===== src/rtl/fifo_reader.sv =====
// fifo_reader: drains a read-latency-1 FIFO into a
// valid/ready stream through a 2-entry skid buffer.
module fifo_reader #(
  parameter int DWIDTH = 8,
  parameter int CWIDTH = 16
) (
  input  logic              clock,
  input  logic              rst,
  input  logic              en,
  input  logic              empty,
  input  logic [DWIDTH-1:0] data_out,
  output logic              rd,
  output logic [DWIDTH-1:0] m_data,
  output logic              m_valid,
  input  logic              m_ready,
  output logic [CWIDTH-1:0] beat_count,
  output logic              busy
);

  typedef enum logic [1:0] {
    EMPTY = 2'd0,
    HALF  = 2'd1,
    FULL  = 2'd2
  } state_t;

  state_t              state_q, state_d;
  logic                infl_q, infl_d;
  logic [DWIDTH-1:0]   head_q, head_d;
  logic [DWIDTH-1:0]   tail_q, tail_d;
  logic [CWIDTH-1:0]   beat_q, beat_d;

  logic [1:0]          occ;
  logic [2:0]          level;
  logic                valid_raw;
  logic                pop;
  logic                cap;

  // Occupancy, handshake and read-issue decision.
  always_comb begin
    occ = 2'd0;
    unique case (state_q)
      EMPTY:   occ = 2'd0;
      HALF:    occ = 2'd1;
      FULL:    occ = 2'd2;
      default: occ = 2'd0;
    endcase
    valid_raw = (state_q != EMPTY);
    pop       = valid_raw && m_ready && !rst;
    cap       = infl_q;
    // Words owned after this edge; a new read
    // only fits if at most one slot is claimed.
    level     = {1'b0, occ}
              + {2'b00, infl_q}
              - {2'b00, pop};
    rd        = en && !empty && !rst
              && (level <= 3'd1);
  end

  // Next-state logic for buffer, flag and counter.
  always_comb begin
    state_d = state_q;
    head_d  = head_q;
    tail_d  = tail_q;
    infl_d  = rd;
    beat_d  = beat_q;
    if (pop) begin
      beat_d = beat_q + CWIDTH'(1);
    end
    unique case ({cap, pop})
      2'b10: begin
        unique case (state_q)
          EMPTY: begin
            state_d = HALF;
            head_d  = data_out;
          end
          HALF: begin
            state_d = FULL;
            tail_d  = data_out;
          end
          default: begin
            state_d = state_q;
          end
        endcase
      end
      2'b01: begin
        unique case (state_q)
          HALF: begin
            state_d = EMPTY;
          end
          FULL: begin
            state_d = HALF;
            head_d  = tail_q;
          end
          default: begin
            state_d = state_q;
          end
        endcase
      end
      2'b11: begin
        unique case (state_q)
          HALF: begin
            head_d = data_out;
          end
          FULL: begin
            head_d = tail_q;
            tail_d = data_out;
          end
          default: begin
            state_d = state_q;
          end
        endcase
      end
      default: begin
        state_d = state_q;
      end
    endcase
  end

  // State registers with synchronous reset.
  always_ff @(posedge clock) begin
    if (rst) begin
      state_q <= EMPTY;
      infl_q  <= 1'b0;
      head_q  <= '0;
      tail_q  <= '0;
      beat_q  <= '0;
    end else begin
      state_q <= state_d;
      infl_q  <= infl_d;
      head_q  <= head_d;
      tail_q  <= tail_d;
      beat_q  <= beat_d;
    end
  end

  // Stream outputs, forced quiet while reset is held.
  always_comb begin
    m_valid    = valid_raw && !rst;
    m_data     = rst ? '0 : head_q;
    busy       = (valid_raw || infl_q) && !rst;
    beat_count = beat_q;
  end

endmodule


===== config.mk =====
export PLATFORM = asap7
export DESIGN_NAME = fifo_reader
export DESIGN_NICKNAME = d
export VERILOG_FILES = /design/src/rtl/fifo_reader.sv
export SDC_FILE = /design/constraint.sdc
export NUM_CORES = 1
export LEC_CHECK = 0
export BUFFER_PORTS_ARGS = -buffer_cell BUFx2_ASAP7_75t_R
export CAP_MARGIN = 20
export CORE_ASPECT_RATIO = 1.2
export CORE_MARGIN = 2.5
export CORE_UTILIZATION = 55
export CORNER = WC
export CTS_BUF_LIST = BUFx8_ASAP7_75t_R
export DETAILED_ROUTE_END_ITERATION = 10
export GPL_TIMING_DRIVEN = 1
export PLACE_DENSITY = 0.83
export SETUP_SLACK_MARGIN = 15.0
export SKIP_LAST_GASP = 1
export SYNTH_ARGS = -nofsm -noshare
export SYNTH_HDL_FRONTEND = slang
export SYNTH_SLANG_ARGS = --single-unit

===== constraint.sdc =====
# times in ps, capacitances in fF
create_clock -name clock -period 652 [get_ports clock]
set_input_delay 130.4 -clock clock [delete_from_list [all_inputs] [get_ports clock]]
set_output_delay 130.4 -clock clock [all_outputs]
set_load 5 [all_outputs]

==> reports/results.ini, run 1 <==
[clock_network]
cts_setup_buffers = 0
cts-hold-fix-buffers = 0
cts-root-buf = BUFx8
cts_buffer_depth = 2
cts-resized-gates = 0
ctsHtreeMaxLevel = 2
tritoncts = done
cts_num_sinks = 35
cts-buffers-inserted = 5
clkSlewWorstSetupHoldPaths_ps = 22
insertion_delay_ps = 67

[layout]
fin_nets = 254
drive_above_1_share_pct = 40.9
final_area_um2 = 32.1
syn_to_final_growth_pct = 14.3
diodes = 0
post-route-util_pct = 65.6

[die]
num_io_pins = 40
dieWidth_um = 11.5
rows = 28
start_util_pct = 57.4
die_area_um2 = 148
die_h_um = 12.8
core-area_um2 = 49.0

[worst_setup_path]
critPathBufInv = 2
regToRegEndpoint = tail_q[0]
worstSetupEndpointType = primary output
crit_type = reg2out
critPathMaxFanout = 12
slowest_stage = DFFHQNx1
cpPeakStageDelay_ps = 114
worstPathRequired_ps = 522
path_delay_family = flip-flops
reg2reg_from = state_q[0]
reg2reg_slack_ps = 228
worstRegToRegCells = 4
arrival_ps = 402
path_cells = AO21x2 > INVx1 > AO21x1 > BUFx2
start_kind = register

[timing]
fin_crit_ps = 533
max-slew-margin-rel_pct = 48.5
hold_ws_ps = 92.8
finalSetupViolations = 0
fin_setup_tns_ps = 0
finalMaxSlewViolations = 0
skew_ps = 2.93
worstMarginPinSlew_ps = 165
fmax_ghz = 1.88
rsz0062_at_grt = no
hold_violations = 0
finalCritPeriodShare_pct = 81.7

[power_and_ir_drop]
p_per_area_nw_per_um2 = 3270
fin_total_pwr_uw = 105
ir_drop_v = 0.000835
leakage_uw = 0.412

[synthesis]
avgSynthCellArea_um2 = 0.132
synthCells = 213
synth_seq_area_share_pct = 36.3
synth-seq-cells = 35
ys_types = 31
synth_area_um2 = 28.1
synth_nets = 226
ys_warn_count = 1

[detailed_routing]
drtPass1Iterations = 2
drt-total-wl_um = 547
drt_iter0_drc = 59
drc = 0
wl_per_cell_um = 1.84
ant_nets = 0
via_per_inst = 6.56
route.vias.total = 1956

[global_route]
grt_max_degree = 27
track_usage_pct = 4.50
grt_first_pass_wirelength_um = 872
overflow = 0
grt_pass1_vias = 1840
grtUsagem3_pct = 8.74
use_m4_pct = 2.97
use_m2_pct = 8.59
busiest_layer = M3

[hold_path]
hold_end = beat_count[14]
hold_path_depth = 1
min_path_type = reg2reg
worstHoldStart = beat_count[14]

[placed_design]
dp_hpwl_um = 418
gp_congestion = 0.497
post_dp_cell_area_um2 = 31.0
port_buffers = 39

[flow_run]
cap_violations = 0

[status]
outcome = completed

==> Yosys cell counts (all sizes together) <==
cell	number	share of area, %
OA31	1	0.78
OA211	10	4.1
AO21	12	3.8
NOR3	1	0.57
BUF	20	6.4
OAI21	9	3.7
NAND3	1	0.57
AND3	11	3.6
NOR2	12	3.7
OR4	9	3.3
AND4	10	3.6
OA21	2	0.73
AOI22	1	0.52
INV	30	4.8
OR3	12	3.7
AO22	8	4.1
AND2	3	0.93
AOI21	1	0.41
AOI211	2	1.2
AO211	9	7.5
NAND2	3	0.93
XNOR2	5	2.8
DFFHQN	35	36
OR2	6	1.9
==> where the power goes <==
| part | total [uW] | internal, uW | switching (uW) |
|---|---|---|---|
| Combinational | 10.2 | 3.88 | 6.05 |
| Clock | 42.8 | 25.2 | 17.6 |
| Sequential | 52.2 | 51.5 | 0.609 |
==> cell families after synthesis <==
kind of cell	Yosys count	synth area share (%)
AND/OR/NAND/NOR	68	22.8
AO/OA/AOI/OAI	55	26.9
buffers and inverters	50	11.1
flip-flops	35	36.3
XOR/XNOR	5	2.85
==> state kept, by name (all words and copies together) (netlist names) <==
| name | flops |
|---|---|
| tail_q | 8 |
| beat_count | 16 |
| head_q | 8 |
| cap | 1 |
| state_q | 2 |
==> cell type report <==
| type | count | area, um^2 |
|---|---|---|
| flip-flops and latches | 35 | 10.2 |
| inverters | 30 | 1.34 |
| clock buffers | 6 | 1.05 |
| multi-input cells | 128 | 14.8 |
| clock inverters | 2 | 0.131 |
| fillers | 281 | 16.8 |
| well taps | 56 | 1.63 |
| repair buffers | 41 | 2.99 |
==> metal layers <==
layer  vias to the layer above  routed length (um)  share of wire (%)
M7                           -                   0                  0
M5                           0                  22                4.0
M2                        1033                 200                 37
M6                           0                   0                  0
M3                         108                 256                 47
M4                          22                  67                 12
M1                         793                   -                  -
==> worst register-to-register path, stage delays in order (launching register included) <==
cell	delay (ps)
DFFHQNx1	114
INVx1	47
OR4x1	112
AOI21x1	72
OA211x2	59
==> placed cells by master, fill, tap and decap left out, drive strengths merged <==
cell type   n
BUF        47
DFFHQN     35
INV        32
NOR2       12
OR3        12
AO21       12
AND3       11
OA211      10
AND4       10
OR4         9
AO211       9
OAI21       9
AO22        8
OR2         6
XNOR2       5
NAND2       3
AND2        3
OA21        2
AOI211      2
AOI22       1
NOR3        1
NAND3       1
OA31        1
AOI21       1
==> worst max-delay path by stage <==
stage,start,end,slack [ps],depth (start not counted)
after floorplan,rst,busy,175,5
after global placement,rst,busy,126,5
after detailed placement,rst,busy,123,5
after CTS,state_q[0],busy,118,4
after global routing,state_q[0],busy,104,4
final,state_q[0],busy,119,4
==> per-stage QoR <==
| step | std cells | worst slack, ps |
|---|---|---|
| detailed placement | 290 | 123 |
| global route | 298 | 104 |
| floorplan | 213 | 175 |
| CTS | 298 | 118 |
| finish | 298 | 119 |
| global placement | 290 | 126 |
Note: power is estimated with default switching activity, not from simulation.
==> inputs of run 2 (changes only) <==
- CORE_UTILIZATION: 55 -> 52
- PLACE_DENSITY: 0.83 -> 0.82
- clock period: 652 -> 490 ps (I/O delays scaled with it)
==> run 2 against run 1 <==
- die area up 3.4%
- core utilization down 2.7 points
- worst hold slack better by 0.47 ps
- cell count up 3.7%
- first-iteration DRC count down 5.1%
- clock power up 20%
- clock-buffer cell count down 1
- non-clock buffer count up 9
- highest routed layer unchanged
==> reports/results.ini, run 2 (same netlist as run 1, synthesis figures left out) <==
[clock_network]
cts-buffers-inserted = 5  ; unchanged
cts_num_sinks = 35  ; unchanged
cts-root-buf = BUFx8
tritoncts = done
cts-hold-fix-buffers = 0  ; unchanged
ctsHtreeMaxLevel = 2  ; unchanged
cts_buffer_depth = 2  ; unchanged
insertion_delay_ps = 66  ; about the same
clkSlewWorstSetupHoldPaths_ps = 22  ; about the same

[power_and_ir_drop]
p_clk_share_pct = 38.0  ; -2.7 points
power_switching_uw = 32.3  ; +33%
ir_drop_v = 0.00165  ; +97%
leakage_uw = 0.420  ; +2.1%
p_per_area_nw_per_um2 = 4130  ; +26%
intPower_uw = 102  ; +27%
power_frac_seq_pct = 51.3  ; +1.7 points
switching_share_pct = 23.9  ; +0.85 points
combPwrFrac_pct = 10.7  ; +1.0 points
fin_total_pwr_uw = 135  ; +28%

[timing]
fin_crit_ps = 459
skew_ps = 2.81  ; -0.126 ps
hold_violations = 0  ; unchanged
hold_ws_ps = 93.3  ; +0.472 ps
fmax_ghz = 2.18
finalSetupViolations = 0  ; unchanged
fin_setup_tns_ps = 0  ; unchanged
finalCritPeriodShare_pct = 93.7
finalMaxSlewViolations = 0  ; unchanged
worstMarginPinSlew_ps = 169  ; +4.56 ps
max-slew-margin-rel_pct = 47.0  ; -1.4 points
rsz0062_at_grt = no

[layout]
diodes = 0  ; unchanged
layout_commonest_cell = BUFx2
syn_to_final_growth_pct = 16.3
final_cell_mix = BUFx2 (49), DFFHQNx1 (35), INVx1 (30)
fin_nets = 263  ; +3.5%
drive_above_1_share_pct = 42.2  ; +1.3 points
largest_reg_flops = 16  ; unchanged

[worst_setup_path]
worstSetupEndpointType = primary output
cpPeakStageDelay_ps = 102  ; -11 ps
start_kind = register
arrival_ps = 361  ; -41 ps
critPathMaxFanout = 10  ; -2
worstPathRequired_ps = 392  ; -130 ps
slowest_stage = DFFHQNx1
crit_type = reg2out
path_cells = AO21x2 > INVx1 > BUFx2 > BUFx3

[detailed_routing]
ant_nets = 0  ; unchanged
drtPass1Iterations = 4  ; +2
wl_m4_um = 70  ; +4.5%
drc = 0  ; unchanged
via_per_inst = 6.49  ; -1.1%
drt_iter0_drc = 56  ; -5.1%
wl_per_cell_um = 1.81  ; -1.3%
route.vias.total = 2006  ; +2.6%
route.m3.wl_um = 259  ; +1.2%
drt-total-wl_um = 560  ; +2.4%
wl_m2_um = 202  ; +1.0%

[die]
core-area_um2 = 52.0  ; +6.2%
num_io_pins = 40  ; unchanged
rows = 29  ; +3.6%
dieWidth_um = 11.7  ; +1.6%
start_util_pct = 54.1  ; -3.3 points
die_h_um = 13.1  ; +1.7%
die_area_um2 = 153  ; +3.4%

[global_route]
grt_max_degree = 21  ; -22%
track_usage_pct = 4.53  ; +0.034 points
overflow = 0  ; unchanged
grt_pass1_vias = 1896  ; +3.0%
grt_first_pass_wirelength_um = 905  ; +3.8%

[placed_design]
port_buffers = 39  ; unchanged
gp_congestion = 0.499  ; +0.40%
dp_hpwl_um = 427  ; +2.1%

[status]
outcome = completed

[flow_run]
cap_violations = 0  ; unchanged

[hold_path]
min_path_type = in2reg

run 2: routing by layer:
layer	share of wire [%]	up-vias	global-route usage, %
M5	4.8	0	1.73
M4	13	25	2.86
M7	0	-	0
M3	46	113	8.62
M2	36	1057	8.96
M6	0	0	0
M1	-	811	-
run 2: repair_timing:
item | CTS | global route
resized for setup | 0 | 1
setup buffers | 3 | 1
endpoints found under the setup margin | 1 | 1
run 2: power by group through the flow:
stage / clock (uW) / sequential (uW) / combinational (uW)
detailed placement: 0 / 71.6 / 13.9
global route: 53.7 / 69.3 / 15.1
CTS: 51.0 / 69.3 / 14.3
floorplan: 0 / 71.5 / 11.2
finish: 51.4 / 69.3 / 14.5
global placement: 0 / 71.6 / 13.8
run 2: worst paths after layout:
kind / from / to / slack, ps / cells past startpoint
worst max-delay path: state_q[0] / m_valid / 31 / 4
worst min-delay path: rst / beat_count[0] / 93 / 3
worst max register to register: beat_count[1] / beat_count[6] / 84 / 4
worst min register to register: beat_count[14] / beat_count[14] / 94 / 1
run 2: stage by stage:
stage               instances  instance area (um^2)  utilization, %  setup WS (ps)
floorplan                 213                  28.1               -           77.7
global placement          297                  31.4            60.4           68.2
detailed placement        297                  31.4            60.4           65.2
CTS                       308                  32.6            62.7           24.4
global route              309                  32.7            62.9           17.7
finish                    309                  32.7            62.9           31.1
run 2: cell type report:
type | count | area (um^2)
inverters | 30 | 1.34
fillers | 272 | 19.3
multi-input cells | 128 | 14.8
well taps | 58 | 1.69
repair buffers | 50 | 3.66
clock buffers | 5 | 0.875
clock inverters | 3 | 0.146
flip-flops and latches | 35 | 10.2
run 2: critical path: cells and delay by family (launching register included):
family                 cells  cell delay (ps)
buffers and inverters      3              127
flip-flops                 1              102
AO/OA/AOI/OAI              1               63
==> inputs of run 3 (changes only) <==
- CTS_CLUSTER_DIAMETER: not set -> 10
- RECOVER_POWER: not set -> 100
==> run 3 against run 2 <==
- wire length is the same
- register-to-register slack is essentially flat
- combinational power is essentially flat
- final area is essentially flat
- sequential power is essentially flat
- worst setup slack lost 6.7 ps
- sequential share of layout area is essentially flat
- non-clock buffer count is the same
- sequential cell count is the same
- first-iteration DRC count is the same
- cell count is the same
- clock power is essentially flat
- critical endpoint unchanged
==> reports/results.ini, run 3 (same netlist as run 1, synthesis figures left out) <==
[status]
outcome = completed

[worst_setup_path]
worstSetupEndpointType = primary output
critPathMaxFanout = 10  ; unchanged
worstRegToRegCells = 4  ; unchanged
arrival_ps = 368  ; +7 ps
start_kind = register
crit_type = reg2out
worstPathRequired_ps = 392  ; about the same

[detailed_routing]
route.m3.wl_um = 259  ; unchanged
drtPass1Iterations = 4  ; unchanged
via_per_inst = 6.49  ; unchanged
drc = 0  ; unchanged
wl_m2_um = 202  ; unchanged
top_layer = M5
wl_m4_um = 70  ; unchanged
route.vias.total = 2006  ; unchanged
drt_iter0_drc = 56  ; unchanged
ant_nets = 0  ; unchanged
wl_per_cell_um = 1.81  ; unchanged
drt-total-wl_um = 560  ; unchanged

[clock_network]
clkSlewWorstSetupHoldPaths_ps = 22  ; about the same
cts_num_sinks = 35  ; unchanged
cts_buffer_depth = 2  ; unchanged
ctsHtreeMaxLevel = 2  ; unchanged
cts-hold-fix-buffers = 0  ; unchanged
tritoncts = done
cts-buffers-inserted = 5  ; unchanged
insertion_delay_ps = 66  ; about the same
cts-root-buf = BUFx8

[power_and_ir_drop]
power_switching_uw = 32.3  ; about the same
leakage_uw = 0.419  ; -0.22%
ir_drop_v = 0.00165  ; about the same
combPwrFrac_pct = 10.7  ; about the same
p_clk_share_pct = 38.0  ; about the same
fin_total_pwr_uw = 135  ; about the same
intPower_uw = 102  ; about the same
p_per_area_nw_per_um2 = 4130  ; about the same
switching_share_pct = 23.9  ; about the same
power_frac_seq_pct = 51.3  ; about the same

[global_route]
grt_max_degree = 21  ; unchanged
overflow = 0  ; unchanged
grt_pass1_vias = 1896  ; unchanged
track_usage_pct = 4.53  ; unchanged
grt_first_pass_wirelength_um = 905  ; unchanged

[timing]
finalCritPeriodShare_pct = 95.0  ; +1.4 points
finalSetupViolations = 0  ; unchanged
hold_violations = 0  ; unchanged
fin_setup_tns_ps = 0  ; unchanged
fin_crit_ps = 466  ; +6.75 ps
skew_ps = 2.81  ; unchanged
worstMarginPinSlew_ps = 169  ; unchanged
fmax_ghz = 2.15  ; -1.4%
finalMaxSlewViolations = 0  ; unchanged
rsz0062_at_grt = no
max-slew-margin-rel_pct = 47.0  ; unchanged

[layout]
final_cell_mix = BUFx2 (50), DFFHQNx1 (35), INVx1 (30)
largest_reg_flops = 16  ; unchanged
syn_to_final_growth_pct = 16.2  ; about the same
fin_nets = 263  ; unchanged
drive_above_1_share_pct = 42.2  ; unchanged
layout_commonest_cell = BUFx2
final_area_um2 = 32.7  ; about the same
diodes = 0  ; unchanged

[die]
die_area_um2 = 153  ; unchanged
die_h_um = 13.1  ; unchanged
start_util_pct = 54.1  ; unchanged
dieWidth_um = 11.7  ; unchanged
core-area_um2 = 52.0  ; unchanged
num_io_pins = 40  ; unchanged
rows = 29  ; unchanged

[placed_design]
port_buffers = 39  ; unchanged
dp_hpwl_um = 427  ; unchanged
gp_congestion = 0.499  ; unchanged
post_dp_cell_area_um2 = 31.4  ; unchanged

[hold_path]
min_path_type = in2reg
hold_path_depth = 3  ; unchanged

[flow_run]
cap_violations = 0  ; unchanged

run 3: power by group through the flow:
| stage | registers, uW | clock network [uW] | logic [uW] |
|---|---|---|---|
| after global routing | 69.3 | 53.7 | 15.1 |
| after global placement | 71.6 | 0 | 13.8 |
| after floorplan | 71.5 | 0 | 11.2 |
| final | 69.3 | 51.4 | 14.4 |
| after CTS | 69.3 | 51.0 | 14.3 |
| after detailed placement | 71.6 | 0 | 13.9 |
run 3: worst max-delay path, cell delays in order (launching register included):
cell      delay (ps)
DFFHQNx1         102
AO21x2            63
INVx1             26
BUFx2             53
BUFx2             55
run 3: path summary, 6_finish.rpt:
| check | startpoint | end | slack (ps) |
|---|---|---|---|
| setup / recovery | state_q[0] | m_valid | 24 |
| hold / removal | rst | beat_count[0] | 93 |
| setup reg to reg | beat_count[1] | beat_count[6] | 84 |
| hold reg to reg | beat_count[14] | beat_count[14] | 94 |
run 3: cell type report:
type / count / area (um^2)
multi-input combinational: 128 / 14.8
fill: 271 / 19.3
clock inverter: 3 / 0.146
tap: 58 / 1.69
timing repair buffer: 50 / 3.65
sequential: 35 / 10.2
clock buffer: 5 / 0.875
inverter: 30 / 1.34
run 3: metal layers:
metal	global-route usage (%)	vias up
M1	-	811
M4	2.86	25
M6	0	0
M3	8.62	113
M7	0	-
M2	8.96	1057
M5	1.73	0
run 3: per-stage QoR:
| stage | setup WS [ps] | utilization, % | std cells | hold WS (ps) |
|---|---|---|---|---|
| floorplan | 77.7 | - | 213 | 88.0 |
| global placement | 68.2 | 60.4 | 297 | 93.1 |
| detailed placement | 65.2 | 60.4 | 297 | 93.5 |
| CTS | 24.4 | 62.7 | 308 | 91.0 |
| global route | 10.4 | 62.9 | 309 | 94.3 |
| finish | 24.3 | 62.9 | 309 | 93.3 |
run 3: repair_timing:
action	in CTS	in global routing
setup buffers	3	1
resized for setup	0	1
endpoints found under the setup margin	1	1
